--- src/rtl/pipe_stage_skid.sv ---
// Pipeline-stage register with valid/ready handshake, a one-entry skid buffer,
// and synchronous flush with a saturating count of discarded entries.
module pipe_stage_skid #(
    parameter int unsigned DATA_W = 103,
    parameter int unsigned CNT_W  = 16
) (
    input  logic              clock,
    input  logic              reset,
    input  logic              flush,
    input  logic              in_valid,
    output logic              in_ready,
    input  logic [DATA_W-1:0] in_data,
    output logic              out_valid,
    input  logic              out_ready,
    output logic [DATA_W-1:0] out_data,
    output logic [1:0]        occupancy,
    output logic [CNT_W-1:0]  drop_count
);

    typedef enum logic [1:0] {
        StEmpty = 2'd0,
        StOne   = 2'd1,
        StFull  = 2'd2
    } stateT;

    stateT             stateQ, stateD;
    logic [DATA_W-1:0] mainQ, mainD;
    logic [DATA_W-1:0] skidQ, skidD;
    logic [CNT_W-1:0]  dropQ, dropD;
    logic [1:0]        dropInc;
    logic [CNT_W:0]    dropSum;
    logic              inReadyQ, outValidQ;
    logic [1:0]        occupancyQ;
    logic              inXfer, outXfer;

    assign inXfer  = in_valid & inReadyQ;
    assign outXfer = outValidQ & out_ready;

    always_comb begin
        stateD  = stateQ;
        mainD   = mainQ;
        skidD   = skidQ;
        dropInc = 2'd0;
        if (flush) begin
            // A main entry delivered in the flush cycle is not a discard.
            stateD = StEmpty;
            unique case (stateQ)
                StOne:   dropInc = outXfer ? 2'd0 : 2'd1;
                StFull:  dropInc = outXfer ? 2'd1 : 2'd2;
                default: dropInc = 2'd0;
            endcase
        end else begin
            unique case (stateQ)
                StEmpty: begin
                    if (inXfer) begin
                        stateD = StOne;
                        mainD  = in_data;
                    end
                end
                StOne: begin
                    if (inXfer && outXfer) begin
                        mainD = in_data;
                    end else if (inXfer) begin
                        stateD = StFull;
                        skidD  = in_data;
                    end else if (outXfer) begin
                        stateD = StEmpty;
                    end
                end
                StFull: begin
                    if (outXfer) begin
                        stateD = StOne;
                        mainD  = skidQ;
                    end
                end
                default: stateD = StEmpty;
            endcase
        end
    end

    always_comb begin
        dropSum = {1'b0, dropQ} + {{(CNT_W - 1){1'b0}}, dropInc};
        dropD   = dropSum[CNT_W] ? {CNT_W{1'b1}} : dropSum[CNT_W-1:0];
    end

    always_ff @(posedge clock or negedge reset) begin
        if (!reset) begin
            stateQ     <= StEmpty;
            mainQ      <= '0;
            skidQ      <= '0;
            dropQ      <= '0;
            inReadyQ   <= 1'b1;
            outValidQ  <= 1'b0;
            occupancyQ <= 2'd0;
        end else begin
            stateQ     <= stateD;
            mainQ      <= mainD;
            skidQ      <= skidD;
            dropQ      <= dropD;
            inReadyQ   <= (stateD != StFull);
            outValidQ  <= (stateD != StEmpty);
            occupancyQ <= (stateD == StFull) ? 2'd2 : ((stateD == StOne) ? 2'd1 : 2'd0);
        end
    end

    assign in_ready   = inReadyQ;
    assign out_valid  = outValidQ;
    assign out_data   = mainQ;
    assign occupancy  = occupancyQ;
    assign drop_count = dropQ;

`ifndef SYNTHESIS
    // Handshake flags must always agree with the state encoding.
    assertReadyMatchesState : assert property (@(posedge clock) disable iff (!reset)
        inReadyQ == (stateQ != StFull));
    assertValidMatchesState : assert property (@(posedge clock) disable iff (!reset)
        outValidQ == (stateQ != StEmpty));
    assertStableUnderStall : assert property (@(posedge clock) disable iff (!reset)
        (outValidQ && !out_ready && !flush) |=> (outValidQ && $stable(mainQ)));
`endif

endmodule

--- config.mk ---
export PLATFORM = ihp-sg13g2
export DESIGN_NAME = pipe_stage_skid
export DESIGN_NICKNAME = d
export VERILOG_FILES = /design/src/rtl/pipe_stage_skid.sv
export SDC_FILE = /design/constraint.sdc
export NUM_CORES = 1
export LEC_CHECK = 0
export ABC_AREA = 0
export BUFFER_PORTS_ARGS = -buffer_cell sg13g2_buf_2
export CORE_MARGIN = 30
export CORE_UTILIZATION = 45
export DETAILED_ROUTE_END_ITERATION = 8
export GPL_TIMING_DRIVEN = 0
export PLACE_DENSITY = 0.7
export SLEW_MARGIN = 20
export SYNTH_ARGS = -nofsm -noshare
export SYNTH_HDL_FRONTEND = slang
export SYNTH_SLANG_ARGS = --single-unit
--- constraint.sdc ---
create_clock -name clock -period 1.1 [get_ports clock]
set_input_delay 0.11 -clock clock [delete_from_list [all_inputs] [get_ports clock]]
set_output_delay 0.11 -clock clock [all_outputs]
set_load 0.02 [all_outputs]
==> results of run 1 <==
## through the flow
step	instance area, sq um	std cells
floorplan	18320	665
global placement	20400	894
detailed placement	20920	966
CTS	24280	1066
global route	25170	1100
finish	25170	1100
## metal layers
layer	wire length (um)	share of wire, %	track usage [%]
Metal4	214	0.53	0
Metal3	19020	47	13.19
Metal2	20870	52	17.32
Metal5	0	0	0
## final cells by class
cell class	count	area, sq um	share of cell area [%]
inverters	4	21.77	0.08649
repair buffers	399	4971	19.75
flip-flops and latches	226	11080	44.02
plain buffers	39	876.4	3.481
multi-input cells	390	6512	25.87
clock buffers	42	1709	6.790
## cell families (layout without fill, tap and decap cells)
family | after synthesis | after routing
and+or+nand+nor | 49 | 49
AOI/OAI and AO/OA | 24 | 24
buffers and inverters | 49 | 484
xor gates and xnor gates | 2 | 2
DFF | 226 | 226
muxes | 315 | 315
## path summary, 6_finish.rpt
kind / end / from / depth (start not counted)
max in group asynchronous: skidQ[83]$_DFFE_PN0P_ / reset / 5
worst max register to register: out_data[52]$_DFFE_PN0P_ / stateQ[0]$_DFF_PN0_ / 11
worst min register to register: drop_count[2]$_DFF_PN0_ / drop_count[2]$_DFF_PN0_ / 2
min in group asynchronous: skidQ[67]$_DFFE_PN0P_ / reset / 2
worst min-delay path: skidQ[84]$_DFFE_PN0P_ / in_data[84] / 2
worst max-delay path: out_data[52]$_DFFE_PN0P_ / stateQ[0]$_DFF_PN0_ / 11
## repair_timing
item | CTS | global route
hold endpoints to repair | 26 | 26
hold buffers | 26 | 26
setup endpoints to repair | 212 | 212
pin swaps | 18 | 9
gates cloned | 0 | 0
gates resized for setup | 130 | 44
setup buffers | 40 | 14
## power by group through the flow
stage,registers (uW),logic [uW],clock network [uW]
floorplan,17300,2550,0
global placement,16800,5320,0
detailed placement,16800,5500,0
CTS,16700,5920,7480
global route,17000,6500,7790
finish,16700,6040,7400
## state kept, by name, summed over array words and instances, names as in the netlist
register,flops
out_valid,1
skidQ,103
out_data,103
occupancy,1
stateQ,1
in_ready,1
drop_count,16
## worst reg2reg max path, delay by kind of cell, from the launching register on
kind                   cells  stage delay, ns
buffers and inverters      6            0.49
AND/OR/NAND/NOR            3            0.25
flip-flops                 1            0.18
multiplexers               1            0.16
AO/OA/AOI/OAI              1            0.04
## cells in the mapped netlist
cell type  instances  area, sq um
xnor2_1            1        14.52
buf_2             12        108.9
nor2b_1            1        9.072
or4_1              1        14.52
mux2_1           315         5715
buf_4             10        145.2
a21oi_1           14        127.0
nor2_2             1        10.89
nand3_1            5        45.36
nand2b_1           3        27.22
nand2_1            7        50.80
nor2_1            10        72.58
and2_1             4        36.29
nor3_2             1        16.33
dfrbpq_1         226        11070
inv_1              4        21.77
nand2b_2           1        14.52
buf_8             11        259.5
o21ai_1            3        27.22
and4_1             4        58.06
and3_1             1        12.70
nand2_2            1        10.89
a21o_1             5        63.50
buf_1             12        87.09
nand3b_1           2        25.40
a21oi_2            2        29.03
nor3_1             1        9.072
xor2_1             1        14.52
nand4_1            5        54.43
and3_2             1        12.70
==> results.json, run 1 <==
{
  "die_h_um": 260.9,
  "hold_class": "primary input to flip-flop",
  "muxShareOfSynthArea_pct": 31.46,
  "drive_gt1_share_pct": 34.55,
  "cts_buffers": 38,
  "wl_per_cell_um": 36.45,
  "drtAntennaViolNets": 0,
  "synth_seq_cells": 226,
  "swShare_pct": 20.30,
  "rows": 53,
  "max_cap_viol_count": 0,
  "worstPathCellList": "nand2b_2 > buf_8 > nor2_2 > a21oi_2 > nor2_2 > buf_8 > buf_16 > buf_16 > buf_16 > buf_16 > mux2_1",
  "nWellTaps": 0,
  "p_comb_share_pct": 20.0,
  "drv_slew": 0,
  "overflow": 0,
  "clock_skew_ns": 0.007242,
  "grt_setup_unrepaired": "yes",
  "synth_warnings": 1,
  "place_ws_ns": -1.044,
  "cp_max_fo": 8,
  "cp-end-kind": "flip-flop",
  "path_clk_slew_ns": 0.03,
  "clock_tree.buffer_depth": 3,
  "yosys.area_share.simple_pct": 2.647,
  "relSlewSlack_pct": 90.00,
  "synth_area_sq_um": 18170,
  "core_region_area_sq_um": 40200,
  "cp.arrival_ns": 1.41,
  "drv_fanout": 0,
  "fin_ws_ns": -0.1414,
  "layout_common_cells": "315 x mux2_1, 242 x buf_2, 220 x dfrbpq_1",
  "cts_tree": "built",
  "power.switching_uw": 6119,
  "clk_latency_ns": 0.29,
  "start_kind": "flip-flop",
  "p_clk_share_pct": 24.5,
  "period_needed_ns": 1.241,
  "hold_violations": 0,
  "synth_xor_area_share_pct": 0.1598,
  "holdWs_ns": 0.02620,
  "grtUsageTotal_pct": 7.532,
  "antenna_found_initial": 0,
  "synthCells": 665,
  "drc": 0,
  "grt_pass1_wl_mm": 58.00,
  "fillers": 1775,
  "grt_pass1_vias": 7319,
  "cts.sinks": 226,
  "layout_commonest_cell": "mux2_1",
  "finalCritPeriodShare_pct": 112.9,
  "max_stage_delay_ns": 0.18,
  "drt_iter0_drc": 211,
  "diodes": 0,
  "fp.dieArea_sq_um": 68080,
  "avgSynthCellArea_sq_um": 27.32,
  "p_total_uw": 30150,
  "layout.nets": 1206,
  "ir_drop_mv": 17.07,
  "vias_per_cell": 5.986,
  "seq_area_frac_synth_pct": 60.95,
  "cts-root-buf": "buf_8",
  "start_util_pct": 45.19,
  "p_per_area_nw_per_um2": 1198,
  "synth_comb_area_leader": "multiplexers",
  "internal_power_uw": 24030,
  "syn_to_final_growth_pct": 38.57,
  "slowest_stage": "dfrbpq_2",
  "setup_tns_ns": -15.35,
  "drt_first_pass_iters": 4,
  "synth_fp_nets": 773,
  "final_core_util_pct": 62.63,
  "critPathKind": "flip-flop to flip-flop",
  "routed_wl_mm": 40.10,
  "rrSetupSlack_ns": -0.14,
  "setup_violations": 173,
  "cp_num_buf_inv": 6,
  "synth-compound-area-share_pct": 1.358,
  "violations": "negative setup slack",
  "crit_top_cell": "buf_16",
  "seqPwrFrac_pct": 55.4,
  "cp_data_required_time_ns": 1.26,
  "p_leak_uw": 1.217,
  "ctsHtreeMaxLevel": 3,
  "die_w_um": 260.9,
  "status": "complete, but fails checks",
  "worstMarginPinSlew_ns": 0.2506,
  "ys_types": 30,
  "pin_count": 231,
  "gp_congestion": 0.5803,
  "port-buffer-count": 229,
  "dp_hpwl_mm": 30.27,
  "crit_family": "buffers and inverters",
  "vias": 6585,
  "grt_max_degree": 9,
  "clock.fmax_mhz": 805.6
}
No activity file was read; power rests on OpenSTA's default activity.
==> inputs of run 2 (changes only) <==
SKIP_CTS_REPAIR_TIMING = 1   (was unset)
==> run 2 against run 1 <==
  * The run still ends with negative setup slack unresolved
  * Utilization is 0.61 points higher
  * Fmax is 1.4% lower
  * Final area is 0.98% higher
  * Critical path depth stayed put
  * Clock power hardly changed
  * Sequential share of layout area is 0.42 points lower
  * Total power is 0.21% higher
  * Combinational power is 1% higher
  * Critical path type unchanged
  * Largest cell class unchanged
  * Largest power group unchanged
==> results.json, run 2 (synthesis gave the netlist of run 1 again) <==
{
  "pin_count": 231,
  "drv_fanout": 0,
  "vias": 6637,
  "power.switching_uw": 6143,
  "antenna_found_initial": 0,
  "instances_no_fill": 1106,
  "wl_per_cell_um": 36.67,
  "clock_tree.buffer_depth": 3,
  "start_kind": "flip-flop",
  "reg2reg_depth": 11,
  "p_leak_uw": 1.204,
  "cts_buffers": 38,
  "period_needed_ns": 1.259,
  "fp.dieArea_sq_um": 68080,
  "grt_setup_unrepaired": "yes",
  "cp_max_fo": 8,
  "grt_pass1_wl_mm": 56.37,
  "p_comb_share_pct": 20.2,
  "layout_commonest_cell": "mux2_1",
  "seqPwrFrac_pct": 55.3,
  "internal_power_uw": 24070,
  "dp_hpwl_mm": 30.27,
  "drt_iter0_drc": 250,
  "port-buffer-count": 229,
  "grtUsageTotal_pct": 7.334,
  "cp-end-kind": "flip-flop",
  "path_clk_slew_ns": 0.03,
  "worstMarginPinSlew_ns": 0.2418,
  "fin_ws_ns": -0.1586,
  "swShare_pct": 20.33,
  "cp_data_required_time_ns": 1.27,
  "core_region_area_sq_um": 40200,
  "cts_tree": "built",
  "gp_congestion": 0.5803,
  "die_h_um": 260.9,
  "setup_tns_ns": -20.54,
  "layout_common_cells": "315 x mux2_1, 239 x buf_2, 219 x dfrbpq_1",
  "critPathKind": "flip-flop to flip-flop",
  "grt_pass1_vias": 7076,
  "max_cap_viol_count": 0,
  "status": "complete, but fails checks",
  "ctsHtreeMaxLevel": 3,
  "start_util_pct": 45.19,
  "violations": "negative setup slack",
  "drtAntennaViolNets": 0,
  "drc": 0,
  "p_total_uw": 30210,
  "overflow": 0,
  "rows": 53,
  "min_path_cells": 2,
  "dpl.cell_count": 966,
  "p_per_area_nw_per_um2": 1188,
  "die_w_um": 260.9,
  "cp.arrival_ns": 1.42,
  "final_core_util_pct": 63.24,
  "drt_first_pass_iters": 4,
  "relSlewSlack_pct": 90.36,
  "diodes": 0,
  "syn_to_final_growth_pct": 39.93,
  "cts-root-buf": "buf_8",
  "drv_slew": 0,
  "p_clk_share_pct": 24.5,
  "hold_class": "primary input to flip-flop",
  "clock.fmax_mhz": 794.6,
  "vias_per_cell": 6.001,
  "cts.sinks": 226,
  "finalCritPeriodShare_pct": 114.4,
  "layout.nets": 1212,
  "drive_gt1_share_pct": 34.09,
  "clk_latency_ns": 0.29,
  "grt_max_degree": 9,
  "hold_violations": 0,
  "place_ws_ns": -1.044,
  "ir_drop_mv": 16.20,
  "clock_skew_ns": 0.007063,
  "nWellTaps": 0,
  "setup_violations": 173,
  "routed_wl_mm": 40.56
}
[run 2: critical path: stages, from the launching register on]
cell and delay [ns]:
dfrbpq_2 0.18, nand2b_2 0.12, buf_8 0.09, nor2_2 0.08, a21oi_2 0.04, nor2_2 0.08, buf_8 0.08, buf_16 0.07
buf_16 0.09, buf_16 0.08, buf_16 0.07, mux2_1 0.16
[run 2: power by group through the flow]
stage	clock network [uW]	registers [uW]	logic, uW
2_1_floorplan	0	17300	2550
3_3_place_gp	0	16800	5320
3_5_place_dp	0	16800	5500
4_1_cts	7480	16700	5500
5_1_grt	7790	17000	6540
6_report	7390	16700	6100
[run 2: layout make-up]
| class | count | area, sq um |
|---|---|---|
| inverters | 4 | 21.77 |
| repair buffers | 402 | 5051 |
| fillers | 1767 | 14780 |
| plain buffers | 42 | 1056 |
| flip-flops and latches | 226 | 11080 |
| multi-input cells | 390 | 6497 |
| clock buffers | 42 | 1709 |
[run 2: worst paths after layout]
kind	slack (ns)	to	start
min reg2reg	0.31	out_data[93]$_DFFE_PN0P_	out_data[93]$_DFFE_PN0P_
max in group asynchronous	0.11	out_data[102]$_DFFE_PN0P_	reset
max	-0.16	out_data[52]$_DFFE_PN0P_	stateQ[0]$_DFF_PN0_
min in group asynchronous	0.23	skidQ[67]$_DFFE_PN0P_	reset
min	0.03	skidQ[10]$_DFFE_PN0P_	in_data[10]
max reg2reg	-0.16	out_data[52]$_DFFE_PN0P_	stateQ[0]$_DFF_PN0_
[run 2: stage by stage]
step           cell area [sq um]  hold slack, ns
2_1_floorplan              18320          0.2070
3_3_place_gp               20400          0.2975
3_5_place_dp               20920          0.3047
4_1_cts                    22630       -0.009591
5_1_grt                    25420       -0.002486
6_report                   25420         0.02512
[run 2: routing by layer]
metal	global-route usage, %	part of all wire [%]	vias to the layer above	wire length, um
Metal2	16.61	52	3106	21230
Metal1	-	-	3471	-
Metal4	0	0.71	0	289
Metal3	13.04	47	60	19040
Metal5	0	0	-	0
==> inputs of run 3 (changes only) <==
CORE_UTILIZATION = 49   (was 45)
CTS_CLUSTER_SIZE = 6   (was unset)
PLACE_DENSITY = 0.76   (was 0.7)
SKIP_LAST_GASP = 1   (was unset)
==> run 3 against run 2 <==
  * The flow still finishes with violations (negative setup slack)
  * Largest cell class unchanged
  * Clock skew up 0.0040 ns
  * Clock power up 16%
  * Sequential share of layout area down 1.7 points
==> results.json, run 3 (synthesis gave the netlist of run 1 again) <==
{
  "cp.arrival_ns": 1.41,
  "clock_tree.buffer_depth": 3,
  "pin_count": 231,
  "layout_common_cells": "315 x mux2_1, 248 x buf_2, 220 x dfrbpq_1",
  "p_comb_share_pct": 19.7,
  "clock_skew_ns": 0.01107,
  "internal_power_uw": 25040,
  "p_clk_share_pct": 27.1,
  "vias": 6946,
  "layout.nets": 1244,
  "dp_hpwl_mm": 30.28,
  "layout_commonest_cell": "mux2_1",
  "drt_iter0_drc": 331,
  "cts-root-buf": "buf_8",
  "p_per_area_nw_per_um2": 1191,
  "rows": 50,
  "hold_class": "primary input to flip-flop",
  "drive_gt1_share_pct": 35.00,
  "min_path_cells": 2,
  "die_h_um": 252.5,
  "critPathKind": "flip-flop to flip-flop",
  "cp-end-kind": "flip-flop",
  "period_needed_ns": 1.251,
  "port-buffer-count": 229,
  "fin_ws_ns": -0.1511,
  "overflow": 0,
  "worstMarginPinSlew_ns": 0.2383,
  "diodes": 0,
  "status": "complete, but fails checks",
  "gp_congestion": 0.5771,
  "seqPwrFrac_pct": 53.2,
  "routed_wl_mm": 42.36,
  "drv_fanout": 0,
  "fp.dieArea_sq_um": 63780,
  "vias_per_cell": 6.093,
  "syn_to_final_growth_pct": 45.63,
  "cts.sinks": 226,
  "final_core_util_pct": 72.90,
  "cp_data_required_time_ns": 1.26,
  "ir_drop_mv": 16.70,
  "grt_max_degree": 9,
  "power.switching_uw": 6473,
  "final_area_sq_um": 26450,
  "holdWs_ns": 0.02144,
  "nWellTaps": 0,
  "clock.fmax_mhz": 799.3,
  "setup_tns_ns": -19.33,
  "cp_max_fo": 8,
  "reg2reg_depth": 9,
  "p_leak_uw": 0.9365,
  "drv_slew": 0,
  "max_cap_viol_count": 0,
  "hold_violations": 0,
  "grt_setup_unrepaired": "yes",
  "ctsHtreeMaxLevel": 3,
  "die_w_um": 252.5,
  "clk_latency_ns": 0.30,
  "violations": "negative setup slack",
  "post_dp_cell_area_sq_um": 20930,
  "drc": 0,
  "cts_buffers": 47,
  "cts_tree": "built",
  "grtUsageTotal_pct": 7.789,
  "drtAntennaViolNets": 0,
  "start_kind": "flip-flop",
  "finalCritPeriodShare_pct": 113.7,
  "setup_violations": 212,
  "grt_pass1_wl_mm": 56.43,
  "swShare_pct": 20.54,
  "grt_pass1_vias": 7174,
  "drt_first_pass_iters": 4,
  "antenna_found_initial": 0,
  "wl_per_cell_um": 37.15,
  "path_clk_slew_ns": 0.02,
  "start_util_pct": 50.06,
  "core_region_area_sq_um": 36290,
  "relSlewSlack_pct": 90.50
}
[run 3: changes by cell type in the layout (fill, tap and decap cells not counted)]
cell / delta
buf_1: -5
buf_16: +18
buf_2: +9
buf_4: -3
buf_8: -3
dfrbpq_1: +1
dfrbpq_2: -1
dlygate4sd3_1: +17
inv_2: +1
nor2_1: -1
nor2_2: +1
[run 3: through the flow]
stage / instances / power, uW / setup slack (ns)
4_1_cts: 1020 / 30830 / -0.9831
2_1_floorplan: 665 / 19860 / -0.03135
3_5_place_dp: 967 / 22250 / -0.9821
5_1_grt: 1140 / 32580 / -0.2172
3_3_place_gp: 894 / 22090 / -2.025
6_report: 1140 / 31510 / -0.1511
[run 3: area by class of cell]
cell class                      count  area [sq um]
Fill cell                        1304          9834
Inverter                            4         21.77
Clock buffer                       52          2048
Clock inverter                      1         7.258
Multi-Input combinational cell    390          6501
Sequential cell                   226         11080
Timing Repair Buffer              427          5781
Buffer                             40          1012
[run 3: worst paths after layout]
path | slack [ns] | startpoint | to
max reg2reg | -0.15 | stateQ[0]$_DFF_PN0_ | skidQ[75]$_DFFE_PN0P_
max in group asynchronous | 0.08 | reset | out_data[84]$_DFFE_PN0P_
min | 0.02 | in_data[80] | skidQ[80]$_DFFE_PN0P_
min reg2reg | 0.31 | drop_count[2]$_DFF_PN0_ | drop_count[2]$_DFF_PN0_
max | -0.15 | stateQ[0]$_DFF_PN0_ | skidQ[75]$_DFFE_PN0P_
min in group asynchronous | 0.33 | reset | skidQ[6]$_DFFE_PN0P_
[run 3: routing by layer]
layer,wire (um),GRT usage [%]
Metal2,21980,17.50
Metal5,1,0
Metal3,19670,13.90
Metal4,707,0.08014
[run 3: critical path, stage by stage, from the launching register on]
cell	delay (ns)
dfrbpq_2	0.19
buf_1	0.08
nand2_2	0.06
or4_1	0.21
buf_8	0.11
buf_16	0.08
buf_16	0.09
buf_16	0.08
buf_8	0.07
mux2_1	0.15
[run 3: power groups by stage]
stage          combinational [uW]  clock [uW]  sequential, uW
3_3_place_gp                 5320           0           16800
4_1_cts                      5530        8580           16700
6_report                     6210        8540           16800
2_1_floorplan                2550           0           17300
3_5_place_dp                 5500           0           16700
5_1_grt                      6640        8940           17000
